===== src/rtl/chan_arb_pkg.sv =====
// Shared definitions for the channel transmit sequencer: default sizing,
// FSM state encoding and the header tag.
package chan_arb_pkg;

  localparam int N_CH_DEF      = 8;
  localparam int DW_DEF        = 8;
  localparam int MAX_BEATS_DEF = 16;

  localparam logic [4:0] HDR_TAG = 5'b10100;

  typedef enum logic [1:0] {
    IDLE,
    HEADER,
    DATA,
    GAP
  } state_t;

  // Header beat identifies the owning channel under a fixed tag.
  function automatic logic [7:0] hdr_word(input logic [2:0] ch);
    return {HDR_TAG, ch};
  endfunction

endpackage


===== src/rtl/channel_tx_sequencer_if.sv =====
// Downstream packet stream: valid/ready handshake with framing flags.
interface channel_tx_sequencer_if
  import chan_arb_pkg::*;
#(
  parameter int DW = DW_DEF
) ();

  logic          out_valid;
  logic          out_ready;
  logic [DW-1:0] out_data;
  logic          out_sof;
  logic          out_eof;

  modport master (
    output out_valid,
    output out_data,
    output out_sof,
    output out_eof,
    input  out_ready
  );

  modport slave (
    input  out_valid,
    input  out_data,
    input  out_sof,
    input  out_eof,
    output out_ready
  );

endinterface


===== src/rtl/chan_sel_mux.sv =====
// N_CH:1 selector for the owning channel's current payload beat and last flag.
module chan_sel_mux
  import chan_arb_pkg::*;
#(
  parameter int N_CH = N_CH_DEF,
  parameter int DW   = DW_DEF
) (
  input  logic [2:0]         sel,
  input  logic [N_CH*DW-1:0] ch_data,
  input  logic [N_CH-1:0]    ch_last,
  output logic [DW-1:0]      sel_data,
  output logic               sel_last
);

  always_comb begin
    sel_data = '0;
    sel_last = 1'b0;
    for (int c = 0; c < N_CH; c++) begin
      if (int'(sel) == c) begin
        sel_data = ch_data[c*DW +: DW];
        sel_last = ch_last[c];
      end
    end
  end

endmodule


===== src/rtl/channel_tx_sequencer.sv =====
// Turns an arbiter grant into one framed packet: header, payload beats
// from the owning channel, then a one-cycle gap before the next grant.
module channel_tx_sequencer
  import chan_arb_pkg::*;
#(
  parameter int N_CH      = N_CH_DEF,
  parameter int DW        = DW_DEF,
  parameter int MAX_BEATS = MAX_BEATS_DEF
) (
  input  logic                   clk,
  input  logic                   rst_n,
  input  logic [N_CH-1:0]        id_req,
  input  logic [3:0]             grant,
  input  logic [N_CH*DW-1:0]     ch_data,
  input  logic [N_CH-1:0]        ch_last,
  output logic [N_CH-1:0]        ch_pop,
  channel_tx_sequencer_if.master tx,
  output logic                   abort,
  output logic                   busy,
  output logic [2:0]             cur_ch
);

  localparam logic [7:0] LAST_IDX = 8'(MAX_BEATS - 1);

  state_t        state, state_n;
  logic [2:0]    cur_ch_n;
  logic [7:0]    beat_cnt, beat_cnt_n;
  logic          grant_hit, cur_req, sel_last;
  logic [DW-1:0] sel_data;
  logic          out_valid, out_sof, out_eof;
  logic [DW-1:0] out_data;

  function automatic logic [7:0] sat_inc(input logic [7:0] v);
    return (v == 8'hFF) ? v : v + 8'd1;
  endfunction

  // Payload comes only through cur_ch, so grant never reaches out_data.
  chan_sel_mux #(
    .N_CH(N_CH),
    .DW  (DW)
  ) u_sel (
    .sel     (cur_ch),
    .ch_data (ch_data),
    .ch_last (ch_last),
    .sel_data(sel_data),
    .sel_last(sel_last)
  );

  always_comb begin
    grant_hit = 1'b0;
    cur_req   = 1'b0;
    for (int c = 0; c < N_CH; c++) begin
      if (int'(grant) == c)  grant_hit = id_req[c];
      if (int'(cur_ch) == c) cur_req   = id_req[c];
    end
  end

  always_ff @(posedge clk or negedge rst_n) begin
    if (!rst_n) begin
      state    <= IDLE;
      cur_ch   <= '0;
      beat_cnt <= '0;
    end else begin
      state    <= state_n;
      cur_ch   <= cur_ch_n;
      beat_cnt <= beat_cnt_n;
    end
  end

  always_comb begin
    state_n    = state;
    cur_ch_n   = cur_ch;
    beat_cnt_n = beat_cnt;
    out_valid  = 1'b0;
    out_sof    = 1'b0;
    out_eof    = 1'b0;
    out_data   = '0;
    ch_pop     = '0;
    abort      = 1'b0;
    unique case (state)
      IDLE: begin
        if (grant_hit) begin
          cur_ch_n = grant[2:0];
          state_n  = HEADER;
        end
      end
      HEADER: begin
        out_valid = 1'b1;
        out_sof   = 1'b1;
        out_data  = DW'(hdr_word(cur_ch));
        if (tx.out_ready) begin
          beat_cnt_n = '0;
          state_n    = DATA;
        end
      end
      DATA: begin
        if (!cur_req) begin
          abort   = 1'b1;
          state_n = GAP;
        end else begin
          out_valid = 1'b1;
          out_data  = sel_data;
          // Hitting the beat limit ends the packet cleanly; leftovers wait for a later grant.
          out_eof   = sel_last || (beat_cnt == LAST_IDX);
          if (tx.out_ready) begin
            for (int c = 0; c < N_CH; c++) begin
              ch_pop[c] = (int'(cur_ch) == c);
            end
            beat_cnt_n = sat_inc(beat_cnt);
            if (out_eof) state_n = GAP;
          end
        end
      end
      GAP: begin
        state_n = IDLE;
      end
      default: state_n = IDLE;
    endcase
  end

  assign busy         = (state != IDLE);
  assign tx.out_valid = out_valid;
  assign tx.out_sof   = out_sof;
  assign tx.out_eof   = out_eof;
  assign tx.out_data  = out_data;

endmodule


===== src/flat_wrapper.sv =====
// flat-port wrapper written by rule: the top's interface ports become plain ports
module channel_tx_sequencer_flat import chan_arb_pkg::*;
#(
  parameter int N_CH      = N_CH_DEF,
  parameter int DW        = DW_DEF,
  parameter int MAX_BEATS = MAX_BEATS_DEF
)
  (clk, rst_n, id_req, grant, ch_data, ch_last, ch_pop, abort, busy, cur_ch, tx_out_valid, tx_out_data, tx_out_sof, tx_out_eof, tx_out_ready);
  channel_tx_sequencer_if #(.DW(DW)) tx_i ();
  input  logic clk;
  input  logic rst_n;
  input  logic [N_CH-1:0] id_req;
  input  logic [3:0] grant;
  input  logic [N_CH*DW-1:0] ch_data;
  input  logic [N_CH-1:0] ch_last;
  output logic [N_CH-1:0] ch_pop;
  output logic abort;
  output logic busy;
  output logic [2:0] cur_ch;
  output wire logic [$bits(tx_i.out_valid)-1:0] tx_out_valid;
  output wire logic [$bits(tx_i.out_data)-1:0] tx_out_data;
  output wire logic [$bits(tx_i.out_sof)-1:0] tx_out_sof;
  output wire logic [$bits(tx_i.out_eof)-1:0] tx_out_eof;
  input wire logic [$bits(tx_i.out_ready)-1:0] tx_out_ready;
  assign tx_out_valid = tx_i.out_valid;
  assign tx_out_data = tx_i.out_data;
  assign tx_out_sof = tx_i.out_sof;
  assign tx_out_eof = tx_i.out_eof;
  assign tx_i.out_ready = tx_out_ready;
  channel_tx_sequencer #(.N_CH(N_CH), .DW(DW), .MAX_BEATS(MAX_BEATS)) u_core (.clk(clk), .rst_n(rst_n), .id_req(id_req), .grant(grant), .ch_data(ch_data), .ch_last(ch_last), .ch_pop(ch_pop), .tx(tx_i), .abort(abort), .busy(busy), .cur_ch(cur_ch));
endmodule

===== config.mk =====
export PLATFORM = ihp-sg13g2
export DESIGN_NAME = channel_tx_sequencer_flat
export DESIGN_NICKNAME = d
export VERILOG_FILES = /design/src/rtl/chan_arb_pkg.sv /design/src/rtl/channel_tx_sequencer_if.sv /design/src/rtl/chan_sel_mux.sv /design/src/rtl/channel_tx_sequencer.sv /design/src/flat_wrapper.sv
export SDC_FILE = /design/constraint.sdc
export NUM_CORES = 1
export LEC_CHECK = 0
export BUFFER_PORTS_ARGS = -buffer_cell sg13g2_buf_2
export CORE_MARGIN = 35
export CORE_UTILIZATION = 40
export DETAILED_ROUTE_END_ITERATION = 6
export HOLD_SLACK_MARGIN = 0.06
export PLACE_DENSITY = 0.82
export SKIP_LAST_GASP = 1
export SLEW_MARGIN = 20
export SYNTH_ARGS = -nofsm -noshare
export SYNTH_HDL_FRONTEND = slang
export SYNTH_SLANG_ARGS = --single-unit

===== constraint.sdc =====
create_clock -name clk -period 1.4 [get_ports clk]
set_clock_uncertainty 0.05 [all_clocks]
set_input_delay 0.21 -clock clk [delete_from_list [all_inputs] [get_ports clk]]
set_output_delay 0.21 -clock clk [all_outputs]
set_load 0.1 [all_outputs]

# Word level (Yosys, flattened, before mapping)
# Index checks and enable logic that the tools add are counted.
[totals]
out_inout_bits = 24
regBits = 13
[classes]
muxes = 55
add_sub_neg = 1
eq_ne = 26
reduce_logical = 9
[ops]
columns = ["op", "count"]
rows = [
  ["$mux W8", 16],
  ["$pmux W8 S2", 2],
  ["$mux W1", 30],
  ["$eq A4 B4 Y1 const B", 4],
  ["$eq A3 B3 Y1 const B", 4],
  ["$mux W2", 5],
  ["$add A8 B1 Y8 const B", 1],
  ["$eq A4 B3 Y1 const B", 2],
  ["$eq A8 B4 Y1 const B", 1],
  ["$eq A8 B8 Y1 const B", 1],
  ["$pmux W2 S4", 1],
  ["$eq A3 B2 Y1 const B", 2],
  ["$ne A2 B2 Y1 const B", 3],
  ["$ne A3 B3 Y1 const B", 2],
  ["$reduce_and A5 Y1", 1],
  ["$eq A2 B2 Y1 const B", 2],
  ["$eq A4 B2 Y1 const B", 1],
  ["$logic_not A4 Y1", 1],
  ["$ne A2 B1 Y1 const B", 2],
  ["$reduce_and A4 Y1", 1],
  ["$reduce_bool A2 Y1", 2],
  ["$eq A3 B1 Y1 const B", 1],
  ["$logic_not A3 Y1", 1],
  ["$eq A2 B1 Y1 const B", 1],
  ["4 further kinds", 4],
]

# Logic depth before layout (Yosys ltp)
# Gate-level depths: netlist of the first run.
[logic_depth]
depth_word = 14
ltp_mapped = 7
mapped_depth_nobuf = 6

# Hierarchy
# A second synthesis of the first run with hierarchy kept.
[hier_totals]
cells_unflattened = 202
area_unflattened_um2 = 3080.4
[modules_own_cells]
columns = ["mod", "area_each_um2", "instances", "seq_area_each_um2", "cells_per_inst"]
rows = [
  ["channel_tx_sequencer", 1921.1, 1, 636.9, 133],
  ["chan_sel_mux", 1159.3, 1, 0.0, 69],
]

# Worst setup path after synthesis of the first run
# No wires, ideal clock.
[synth_path]
path_kind = "reg-to-output"
from = "register u_core.cur_ch[0]"
to = "output ch_pop[0]"
path_stages_with_launch = 7
t_arrival_ps = 2142
t_required_ps = 1140
setup_slack_ps = -1002
cell_sequence = "dfrbpq_1 buf_8 and2_2 a22oi_1 a21oi_1 nand2b_1 nor3_1"
[synth_via]
elab_chain_cells = 11
word_cells_on_any_way = 19
cone_classes = "eq/ne: 7; mux: 11; reduce/logical: 1"
[synth_lines]
columns = ["item", "line", "rtl"]
rows = [
  ["from (decl)", "channel_tx_sequencer.sv:20", "output logic [2:0] cur_ch"],
  ["from (signal assigned)", "channel_tx_sequencer.sv:65", "cur_ch <= cur_ch_n;"],
  ["$logic_not A3 Y1", "channel_tx_sequencer.sv:54, channel_tx_sequencer.sv:107", ""],
  ["$mux W1 (8 in a row)", "channel_tx_sequencer.sv:54", "if (int'(cur_ch) == c) cur_req = id_req[c];"],
  ["$mux W8 *", "channel_tx_sequencer.sv:97", "if (!cur_req) begin"],
  ["$mux W8 *", "channel_tx_sequencer.sv:80", "unique case (state)"],
  ["to (decl)", "flat_wrapper.sv:16", "output logic [N_CH-1:0] ch_pop;"],
]
# Every way passes the cells marked *; elsewhere a longest branch is shown, timed or not.

# Worst setup path in the final report of the first run
[layout_path]
from = "register u_core.cur_ch[1]"
to = "output tx_out_data[0]"
[layout_via]
elab_chain_cells = 11
word_cells_on_any_way = 26
cone_classes = "eq/ne: 7; mux: 18; reduce/logical: 1"
[layout_lines]
columns = ["item", "line", "rtl"]
rows = [
  ["$logic_not A3 Y1", "chan_sel_mux.sv:19, channel_tx_sequencer.sv:54", ""],
  ["$mux W8 or $mux W1 (tied branches) (8 in a row)", "chan_sel_mux.sv:19, channel_tx_sequencer.sv:54", ""],
  ["$mux W8 *", "channel_tx_sequencer.sv:97", ""],
  ["$pmux W8 S2 *", "channel_tx_sequencer.sv:80", ""],
  ["to (decl)", "flat_wrapper.sv:21", "output wire logic [$bits(tx_i.out_data)-1:0] tx_out_data;"],
]
# Marked as above.

==> results of run 1 <==
## area by class of cell
type,count,share of cell area [%]
Clock buffer,3,0.843
Clock inverter,1,0.105
Inverter,8,0.843
Multi-Input combinational cell,170,40.0
Sequential cell,13,12.4
Timing Repair Buffer,173,45.7
## power by group through the flow
| stage | combinational (mW) | sequential, mW | clock, mW |
|---|---|---|---|
| finish | 3.66 | 0.735 | 0.161 |
| global route | 3.82 | 0.741 | 0.176 |
| CTS | 3.54 | 0.731 | 0.162 |
| detailed placement | 3.34 | 0.735 | 0 |
| global placement | 3.29 | 0.727 | 0 |
| floorplan | 1.87 | 0.847 | 0 |
## stage by stage
step           setup WS (ns)  hold WS, ns  TNS (ns)  instance area [sq um]  util (%)
3_5_place_dp         -0.0494        0.258    -0.241                   4870      73.9
2_1_floorplan         -0.540        0.233     -5.91                   2860         -
5_1_grt               -0.337        0.202     -6.15                   5160      78.3
4_1_cts               -0.236        0.205     -3.26                   5130      77.8
6_report              -0.247        0.210     -4.25                   5160      78.3
3_3_place_gp         -0.0251        0.248   -0.0340                   4870      73.9
## routing by layer
| metal | GRT usage, % | vias up |
|---|---|---|
| Metal4 | 0.166 | 0 |
| Metal1 | - | 1100 |
| Metal2 | 17.4 | 1043 |
| Metal5 | 0 | - |
| Metal3 | 9.89 | 110 |
## flip-flops by register name, indices dropped and copies added, names as in the netlist
signal	cells
u_core.state	2
u_core.beat_cnt	8
u_core.cur_ch	3
## repair_timing
action | in CTS | in global routing
setup buffers | 12 | 4
endpoints found under the setup margin | 24 | 25
endpoints found under the hold margin | 0 | 0
pin swaps | 14 | 4
cloned | 0 | 0
gates resized for setup | 22 | 6
hold buffers | 0 | 0
## cells by family after synthesis
family	Yosys count
AOI/OAI and AO/OA	63
muxes	26
DFF	13
buffers and inverters	19
and+or+nand+nor	81
## path summary, 6_finish.rpt
path,from,endpoint,slack [ns]
max,u_core.cur_ch[1]$_DFFE_PN0P_,tx_out_data[0],-0.25
min,grant[0],u_core.cur_ch[0]$_DFFE_PN0P_,0.21
max reg2reg,u_core.cur_ch[1]$_DFFE_PN0P_,u_core.beat_cnt[5]$_DFFE_PN0P_,-0.08
min reg2reg,u_core.beat_cnt[7]$_DFFE_PN0P_,u_core.beat_cnt[7]$_DFFE_PN0P_,0.28
max in group asynchronous,rst_n,u_core.beat_cnt[6]$_DFFE_PN0P_,0.83
min in group asynchronous,rst_n,u_core.state[1]$_DFFE_PN0P_,0.23
## layout by cell type, fill, tap and decap left out
cell type | Yosys | routed
nand3b_1 | 1 | 1
o21ai_1 | 16 | 16
buf_4 | 0 | 5
a21oi_1 | 15 | 10
nor4_1 | 2 | 2
nand3_1 | 6 | 6
nor3_1 | 7 | 4
and2_1 | 8 | 3
a21oi_2 | 0 | 5
buf_1 | 6 | 41
a21o_2 | 0 | 2
a221oi_1 | 8 | 8
buf_8 | 2 | 9
and2_2 | 1 | 6
nor2_1 | 13 | 8
dfrbpq_1 | 13 | 10
and4_1 | 3 | 3
buf_2 | 3 | 101
inv_1 | 8 | 9
mux2_1 | 21 | 21
nor2_2 | 0 | 5
buf_16 | 0 | 20
nor3_2 | 0 | 3
nand2b_1 | 9 | 9
nor2b_1 | 8 | 6
a22oi_1 | 14 | 14
and3_1 | 3 | 2
and3_2 | 0 | 1
a21o_1 | 10 | 8
dfrbpq_2 | 0 | 3
nand2_2 | 0 | 2
nor2b_2 | 2 | 4
nand2_1 | 17 | 15
or2_1 | 1 | 1
mux4_1 | 5 | 5
==> results.cfg, run 1 <==
[placement]
gp_congestion = 0.594
hpwl_um = 10500
portBuffers = 110
dp_cells = 351

[routing]
vias = 2253
viasPerCell = 6.12
drc = 0
wl_metal2_um = 6650
first_pass_iters = 5
totalWireLength_um = 12500
drt-initial-drc-count = 231
ant_nets = 0
wire_per_inst_um = 34.1
top_layer_used = Metal4
dr_wl_metal3_um = 5160
route.metal4.wl_um = 722

[die]
design.die.area_sq_mm = 0.0235
core-area_sq_mm = 0.00659
pin_count = 111
die_y_um = 153
tap-cell-count = 0
initial_core_util_pct = 42.0
die_x_um = 153
fp-row-count = 21

[sta]
period_share_pct = 118
finalWorstSetupSlack_ns = -0.247
drv_slew = 0
slew_headroom_pct = 89.3
drv_fanout = 0
hold_viol = 0
setup_viol = 25
min_period_ns = 1.65
rsz0062_at_grt = yes
worstMarginPinSlew_ns = 0.268
fmax_mhz = 607

[power]
leakagePower_nw = 154
cell_internal_pwr_mw = 2.45
power.switching_mw = 2.11
p_clk_share_pct = 3.5
power_frac_comb_pct = 80.3
power.density_mw_per_mm2 = 882
power_mw = 4.56
ir_drop_uv = 14700
p_sw_share_pct = 46.3
pwr-share-seq_pct = 16.1

[cells_and_area]
multiInputGateArea_sq_mm = 0.00207
area_growth_pct = 86.4
fin_nets = 456
layout.cells.non_filler = 368
drive_gt1_share_pct = 45.1
antenna-diode-count = 0
fillers = 274
seq_area_sq_um = 642

[logic_synthesis]
synth_cell_types = 26
synth_comb_area_leader = simple AND/OR/NAND/NOR gates
synth_mux_area_share_pct = 20.6
ys_warn_count = 1
synth_compound_area_share_pct = 24.4
synth_top_cell_by_area = dfrbpq_1
synth-xor-area-share_pct = 0
yosys.area_share.simple_pct = 26.1
synth_nets = 289
synth_most_common_cell = mux2_1
avgSynthCellArea_sq_um = 13.7
synth-main-ff-cell = dfrbpq_1
synth-seq-area-share_pct = 23.0
yosysTopAreaCellShare_pct = 23.0
synth_common_cells = mux2_1 (21), nand2_1 (17), o21ai_1 (16)
synth_seq_cells = 13
netlist_area_sq_mm = 0.00277
synth.area.top_cells = dfrbpq_1 (23%), mux2_1 (14%), mux4_1 (6.9%)
synthCells = 202

[cts]
cts_tree = built
clockRootBuffer = buf_4
clk_latency_ns = 0.18
clkSinkCount = 13
htreeDepth = 1
cts_buffer_depth = 2
cts.clk_slew.worst_paths_ns = 0.05
cts_buffers = 3

[critical_path]
worst_ep_required_time_ns = 1.14
cp.arrival_ns = 1.39
path_depth = 8
critPathKind = flip-flop to output port
endpoint_kind = output port
critPathMaxStageDelay_ns = 0.24
start_kind = flip-flop
r2r.worst_path.cells = 8
worst-path-buf-inv = 3
worstPathCellList = buf_8, buf_16, mux2_1, a221oi_1, a21oi_1, o21ai_1, o21ai_1, buf_16
cpMaxStageDelayCell = dfrbpq_2
cp_max_fo = 8
crit_family = compound AO/OA/AOI/OAI gates

[grt]
grt_pass1_vias = 2217
antenna_found_initial = 0
grt_max_degree = 9
track_usage_pct = 6.68
grt_pass1_wl_um = 17300
overflow = 0

[run_status]
violations = setup timing
status = complete, but fails checks

[min_path]
min_path_cells = 2
min_path_type = input pin to flip-flop

[run]
max_cap_viol_count = 0
(Power assumes the default switching activity.)
==> inputs of run 2 (changes only) <==
--- a/config.mk
+++ b/config.mk
@@ -5,13 +5,13 @@
 export SDC_FILE = /design/constraint.sdc
 export NUM_CORES = 1
 export LEC_CHECK = 0
+export ABC_AREA = 1
 export BUFFER_PORTS_ARGS = -buffer_cell sg13g2_buf_2
 export CORE_MARGIN = 35
 export CORE_UTILIZATION = 40
 export DETAILED_ROUTE_END_ITERATION = 6
 export HOLD_SLACK_MARGIN = 0.06
-export PLACE_DENSITY = 0.82
-export SKIP_LAST_GASP = 1
+export PLACE_DENSITY = 0.83
 export SLEW_MARGIN = 20
 export SYNTH_ARGS = -nofsm -noshare
 export SYNTH_HDL_FRONTEND = slang
==> run 2 against run 1 <==
- core utilization is 5.9 points higher
- area after synthesis decreased by 4.3%
- total power decreased by 3.6%
- sequential power is 3.5% higher
- non-clock buffer count grew 1
- global-route usage up 0.45 points
- first-iteration DRC count rose by 17%
- the run still ends with setup timing unresolved
- critical endpoint is now u_core.beat_cnt[7]$_DFFE_PN0P_
==> results.cfg, run 2 <==
[routing]
viasPerCell = 6.59
totalWireLength_um = 15000
wire_per_inst_um = 35.8
drt-initial-drc-count = 271
dr_wl_metal3_um = 5410
ant_nets = 0
route.metal4.wl_um = 1990
vias = 2762
drc = 0
wl_metal2_um = 7590
first_pass_iters = 4

[sta]
hold_viol = 0
setup_tns_ns = -5.74
finalWorstSetupSlack_ns = -0.305
slew_headroom_pct = 90.7
setup_viol = 29
drv_slew = 0
worstMarginPinSlew_ns = 0.233
rsz0062_at_grt = yes
hold_ws_ns = 0.158
min_period_ns = 1.70
period_share_pct = 122
drv_fanout = 0
fmax_mhz = 587

[grt]
grt_use_metal4_pct = 0.487
metal2_usage_pct = 19.5
antenna_found_initial = 0
track_usage_pct = 7.12
overflow = 0
grt_max_degree = 9
metal3_usage_pct = 9.62
grt_pass1_vias = 2373
grt_pass1_wl_um = 18400
top_usage_layer = Metal2

[cells_and_area]
fin_area_sq_mm = 0.00517
fillers = 193
antenna-diode-count = 0
utilization_pct = 84.3
mostFrequentLayoutCells = buf_2 (104), buf_1 (40), nand2_1 (32)
layout.cells.non_filler = 419
largestRegisters = u_core.beat_cnt x8, u_core.cur_ch x3, u_core.state x2
largest_reg_flops = 8
fin_nets = 507
area_growth_pct = 94.8
final_common_cell = buf_2
largest-register = u_core.beat_cnt
drive_gt1_share_pct = 48.7

[run_status]
status = complete, but fails checks
violations = setup timing

[die]
die_x_um = 151
core-area_sq_mm = 0.00613
tap-cell-count = 0
design.die.area_sq_mm = 0.0229
initial_core_util_pct = 43.3
fp-row-count = 20
die_y_um = 151
pin_count = 111

[logic_synthesis]
yosysTopAreaCellShare_pct = 24.0
synth.area.top_cells = dfrbpq_1 (24%), nand2_1 (14%), a22oi_1 (12%)
synth_seq_cells = 13
synth-main-ff-cell = dfrbpq_1
synth_top_cell_by_area = dfrbpq_1
ys_warn_count = 1
synth_most_common_cell = nand2_1
synth_common_cells = nand2_1 (50), nor2_1 (35), a22oi_1 (30)
synth_cell_types = 24
avgSynthCellArea_sq_um = 10.8
synth-seq-area-share_pct = 24.0
synthCells = 245
synth_nets = 332
netlist_area_sq_mm = 0.00265

[power]
leakagePower_nw = 133
power.density_mw_per_mm2 = 850
ir_drop_uv = 14300
power_mw = 4.39

[critical_path]
endpoint_kind = flip-flop
worst_ep_required_time_ns = 1.40
timing.rr.end = u_core.beat_cnt[7]$_DFFE_PN0P_
r2r_start = u_core.cur_ch[0]$_DFFE_PN0P_
start_kind = flip-flop
r2r_slack_ns = -0.30
cp.arrival_ns = 1.70
critPathKind = flip-flop to flip-flop
r2r.worst_path.cells = 15
cp_max_fo = 7

[min_path]
min_path_cells = 2
min_path_type = input pin to flip-flop
holdPathEnd = u_core.beat_cnt[7]$_DFFE_PN0P_
min-delay-start = tx_out_ready

[placement]
hpwl_um = 10600
gp_congestion = 0.545
dp_cells = 379
pre_cts_ws_ns = -0.0546
portBuffers = 110
dpl_cell_area_sq_mm = 0.00460

[cts]
cts_buffer_depth = 2
cts_buffers = 3
cts_tree = built
htreeDepth = 1
clk_latency_ns = 0.18
clkSinkCount = 13
clockRootBuffer = buf_4
cts.clk_slew.worst_paths_ns = 0.05
hold_buffers = 0

[run]
max_cap_viol_count = 0
-- run 2: cell type report --
class / instances / area, sq um / area share (%)
Clock buffer: 3 / 43.5 / 0.843
Inverter: 25 / 172 / 3.34
Clock inverter: 1 / 5.44 / 0.105
Sequential cell: 13 / 644 / 12.5
Multi-Input combinational cell: 203 / 1970 / 38.0
Timing Repair Buffer: 174 / 2340 / 45.2
-- run 2: how the worst max path moves through the flow --
stage / start / endpoint / slack (ns) / cells after the start
global placement: u_core.cur_ch[1]$_DFFE_PN0P_ / tx_out_data[3] / -0.06 / 8
floorplan: u_core.cur_ch[0]$_DFFE_PN0P_ / ch_pop[0] / -0.36 / 11
detailed placement: u_core.cur_ch[1]$_DFFE_PN0P_ / ch_pop[7] / -0.05 / 11
global route: u_core.cur_ch[0]$_DFFE_PN0P_ / u_core.beat_cnt[7]$_DFFE_PN0P_ / -0.36 / 15
finish: u_core.cur_ch[0]$_DFFE_PN0P_ / u_core.beat_cnt[7]$_DFFE_PN0P_ / -0.30 / 15
CTS: u_core.cur_ch[2]$_DFFE_PN0P_ / ch_pop[5] / -0.18 / 11
-- run 2: logic make-up (layout without fill, tap and decap cells) --
family                 after synthesis  after routing  share of synthesized area, %
DFF                                 13             13                          24.0
buffers and inverters               29            203                          7.87
AOI/OAI and AO/OA                   44             44                          17.5
and+or+nand+nor                    159            159                          50.6
-- run 2: layer usage --
metal / up-vias / part of all wire [%]
Metal4: 4 / 13
Metal5: - / 0.10
Metal2: 1289 / 51
Metal3: 268 / 36
Metal1: 1201 / -
-- run 2: power breakdown --
part	total (mW)	switching, mW	internal [mW]
Sequential	0.761	0.118	0.643
Combinational	3.46	2.00	1.47
Clock	0.169	0.0876	0.0814
Total	4.39	2.20	2.19
-- run 2: repair_timing --
action                                  4_1_cts  5_1_grt
setup buffers                                20       21
endpoints found under the setup margin       19       26
pin swaps                                    10       28
gates resized for setup                      22       32
endpoints found under the hold margin         0        0
-- run 2: critical path, cell delays in order, from the launching register on --
cell and delay (ns):
dfrbpq_2 0.26, nor2_2 0.12, nand3_1 0.13, nand2_2 0.07, nor2_2 0.04, nand2_2 0.05
nand2_2 0.11, nor2_2 0.12, buf_1 0.10, buf_2 0.08, buf_1 0.08, buf_1 0.07
buf_1 0.06, buf_1 0.07, nand2_1 0.06, a22oi_1 0.10
==> inputs of run 3 (changes only) <==
--- a/config.mk
+++ b/config.mk
@@ -7,11 +7,14 @@
 export LEC_CHECK = 0
 export ABC_AREA = 1
 export BUFFER_PORTS_ARGS = -buffer_cell sg13g2_buf_2
-export CORE_MARGIN = 35
-export CORE_UTILIZATION = 40
+export CELL_PAD_IN_SITES_DETAIL_PLACEMENT = 0
+export CELL_PAD_IN_SITES_GLOBAL_PLACEMENT = 1
+export CORE_ASPECT_RATIO = 0.5
+export CORE_MARGIN = 20
+export CORE_UTILIZATION = 30
 export DETAILED_ROUTE_END_ITERATION = 6
 export HOLD_SLACK_MARGIN = 0.06
-export PLACE_DENSITY = 0.83
+export PLACE_DENSITY = 0.9
 export SLEW_MARGIN = 20
 export SYNTH_ARGS = -nofsm -noshare
 export SYNTH_HDL_FRONTEND = slang
==> run 3 against run 2 <==
- the flow still finishes with violations (setup timing)
- global-route usage grew 0.35 points
- setup slack better by 0.012 ns
- via count fell by 14%
- register-to-register slack improved by 0.08 ns
- final area is 1.2% higher
==> results.cfg, run 3 (synthesis results as in run 2) <==
[sta]
period_share_pct = 121
rsz0062_at_grt = yes
min_period_ns = 1.69
hold_viol = 0
setup_viol = 29
slew_headroom_pct = 90.3
setup_tns_ns = -6.05
finalWorstSetupSlack_ns = -0.293
drv_slew = 0
worstMarginPinSlew_ns = 0.243
fmax_mhz = 591
drv_fanout = 0

[routing]
drt-initial-drc-count = 137
first_pass_iters = 4
ant_nets = 0
wire_per_inst_um = 26.8
vias = 2389
totalWireLength_um = 11000
viasPerCell = 5.80
drc = 0

[grt]
grt_pass1_wl_um = 15700
metal3_usage_pct = 11.6
antenna_found_initial = 0
grt_max_degree = 9
track_usage_pct = 7.47
grt_use_metal4_pct = 0.104
grt_pass1_vias = 2291
top_usage_layer = Metal2
metal2_usage_pct = 19.4
overflow = 0

[critical_path]
crit_top_cell = nand2_2
worst_ep_required_time_ns = 1.14
start_kind = flip-flop
cpMaxStageDelayCell = dfrbpq_2
endpoint_kind = output port
cp.arrival_ns = 1.43
cp_max_fo = 7
worst-path-buf-inv = 4
critPathMaxStageDelay_ns = 0.23
worstPathCellList = buf_8, nand2_2, nor2_2, nand2_1, nand2_1, nor2_2, nand2_2, nand2_2, buf_8, inv_8, o21ai_1, o21ai_1, buf_16
critPathKind = flip-flop to output port
crit_family = simple AND/OR/NAND/NOR gates

[die]
fp-row-count = 16
core-area_sq_mm = 0.00801
die_x_um = 173
tap-cell-count = 0
die_y_um = 106
design.die.area_sq_mm = 0.0184
initial_core_util_pct = 33.1
pin_count = 111

[run_status]
status = complete, but fails checks
violations = setup timing

[cells_and_area]
largest-register = u_core.beat_cnt
fillers = 394
mostFrequentLayoutCells = buf_2 (100), nand2_1 (36), buf_1 (31)
drive_gt1_share_pct = 48.8
area_growth_pct = 97.1
multiInputGateArea_sq_mm = 0.00195
utilization_pct = 65.2
largest_reg_flops = 8
seq_area_sq_um = 644
final_common_cell = buf_2
largestRegisters = u_core.beat_cnt x8, u_core.cur_ch x3, u_core.state x2
antenna-diode-count = 0
fin_nets = 500

[placement]
portBuffers = 110
gp_congestion = 0.646
hpwl_um = 8560
pre_cts_ws_ns = -0.0468

[cts]
clkSinkCount = 13
cts_tree = built
htreeDepth = 1
hold_buffers = 0
clockRootBuffer = buf_4
clk_latency_ns = 0.18
cts_buffers = 3
cts_buffer_depth = 2
cts.clk_slew.worst_paths_ns = 0.05

[run]
max_cap_viol_count = 0

[power]
leakagePower_nw = 237
ir_drop_uv = 16100
power.density_mw_per_mm2 = 831

[min_path]
min_path_type = input pin to flip-flop
-- run 3: cell count changes in the layout (fill, tap and decap cells not counted), sizes merged --
cell / previous run / this run
buf: 177 / 170
-- run 3: layer usage --
layer,wire length (um),vias up
Metal1,-,1184
Metal5,12,-
Metal3,4830,86
Metal2,5740,1117
Metal4,445,2
-- run 3: through the flow --
| step | instances | area [sq um] | hold slack, ns | total power [mW] |
|---|---|---|---|---|
| global placement | 381 | 4640 | 0.240 | 3.51 |
| finish | 412 | 5230 | 0.139 | 4.34 |
| floorplan | 245 | 2740 | 0.227 | 2.36 |
| CTS | 406 | 5000 | 0.139 | 4.05 |
| global route | 412 | 5230 | 0.150 | 4.54 |
| detailed placement | 381 | 4640 | 0.251 | 3.55 |
-- run 3: layout make-up --
type	instances	share of cell area, %
repair buffers	167	45.9
multi-input cells	203	37.3
flip-flops and latches	13	12.3
inverters	25	3.54
clock buffers	3	0.833
clock inverters	1	0.104
-- run 3: worst paths after layout --
check                                          startpoint                        endpoint  slack (ns)  cells past startpoint
max in group asynchronous                           rst_n  u_core.beat_cnt[4]$_DFFE_PN0P_        0.88                      2
max reg2reg                  u_core.cur_ch[0]$_DFFE_PN0P_  u_core.beat_cnt[7]$_DFFE_PN0P_       -0.22                     17
min                                          tx_out_ready  u_core.beat_cnt[7]$_DFFE_PN0P_        0.14                      2
max                          u_core.cur_ch[0]$_DFFE_PN0P_                  tx_out_data[1]       -0.29                     13
min reg2reg                u_core.beat_cnt[5]$_DFFE_PN0P_  u_core.beat_cnt[5]$_DFFE_PN0P_        0.26                      2
min in group asynchronous                           rst_n     u_core.state[0]$_DFFE_PN0P_        0.20                      1
-- run 3: report_power, final --
part / switching, mW / total, mW / internal [mW]
Combinational: 1.89 / 3.45 / 1.57
Sequential: 0.0821 / 0.725 / 0.643
Clock: 0.0823 / 0.164 / 0.0813
-- run 3: timing repair --
item	in CTS	in global routing
pin swaps	25	16
endpoints found under the hold margin	0	0
setup endpoints to repair	18	29
setup buffers	24	8
resized for setup	26	27
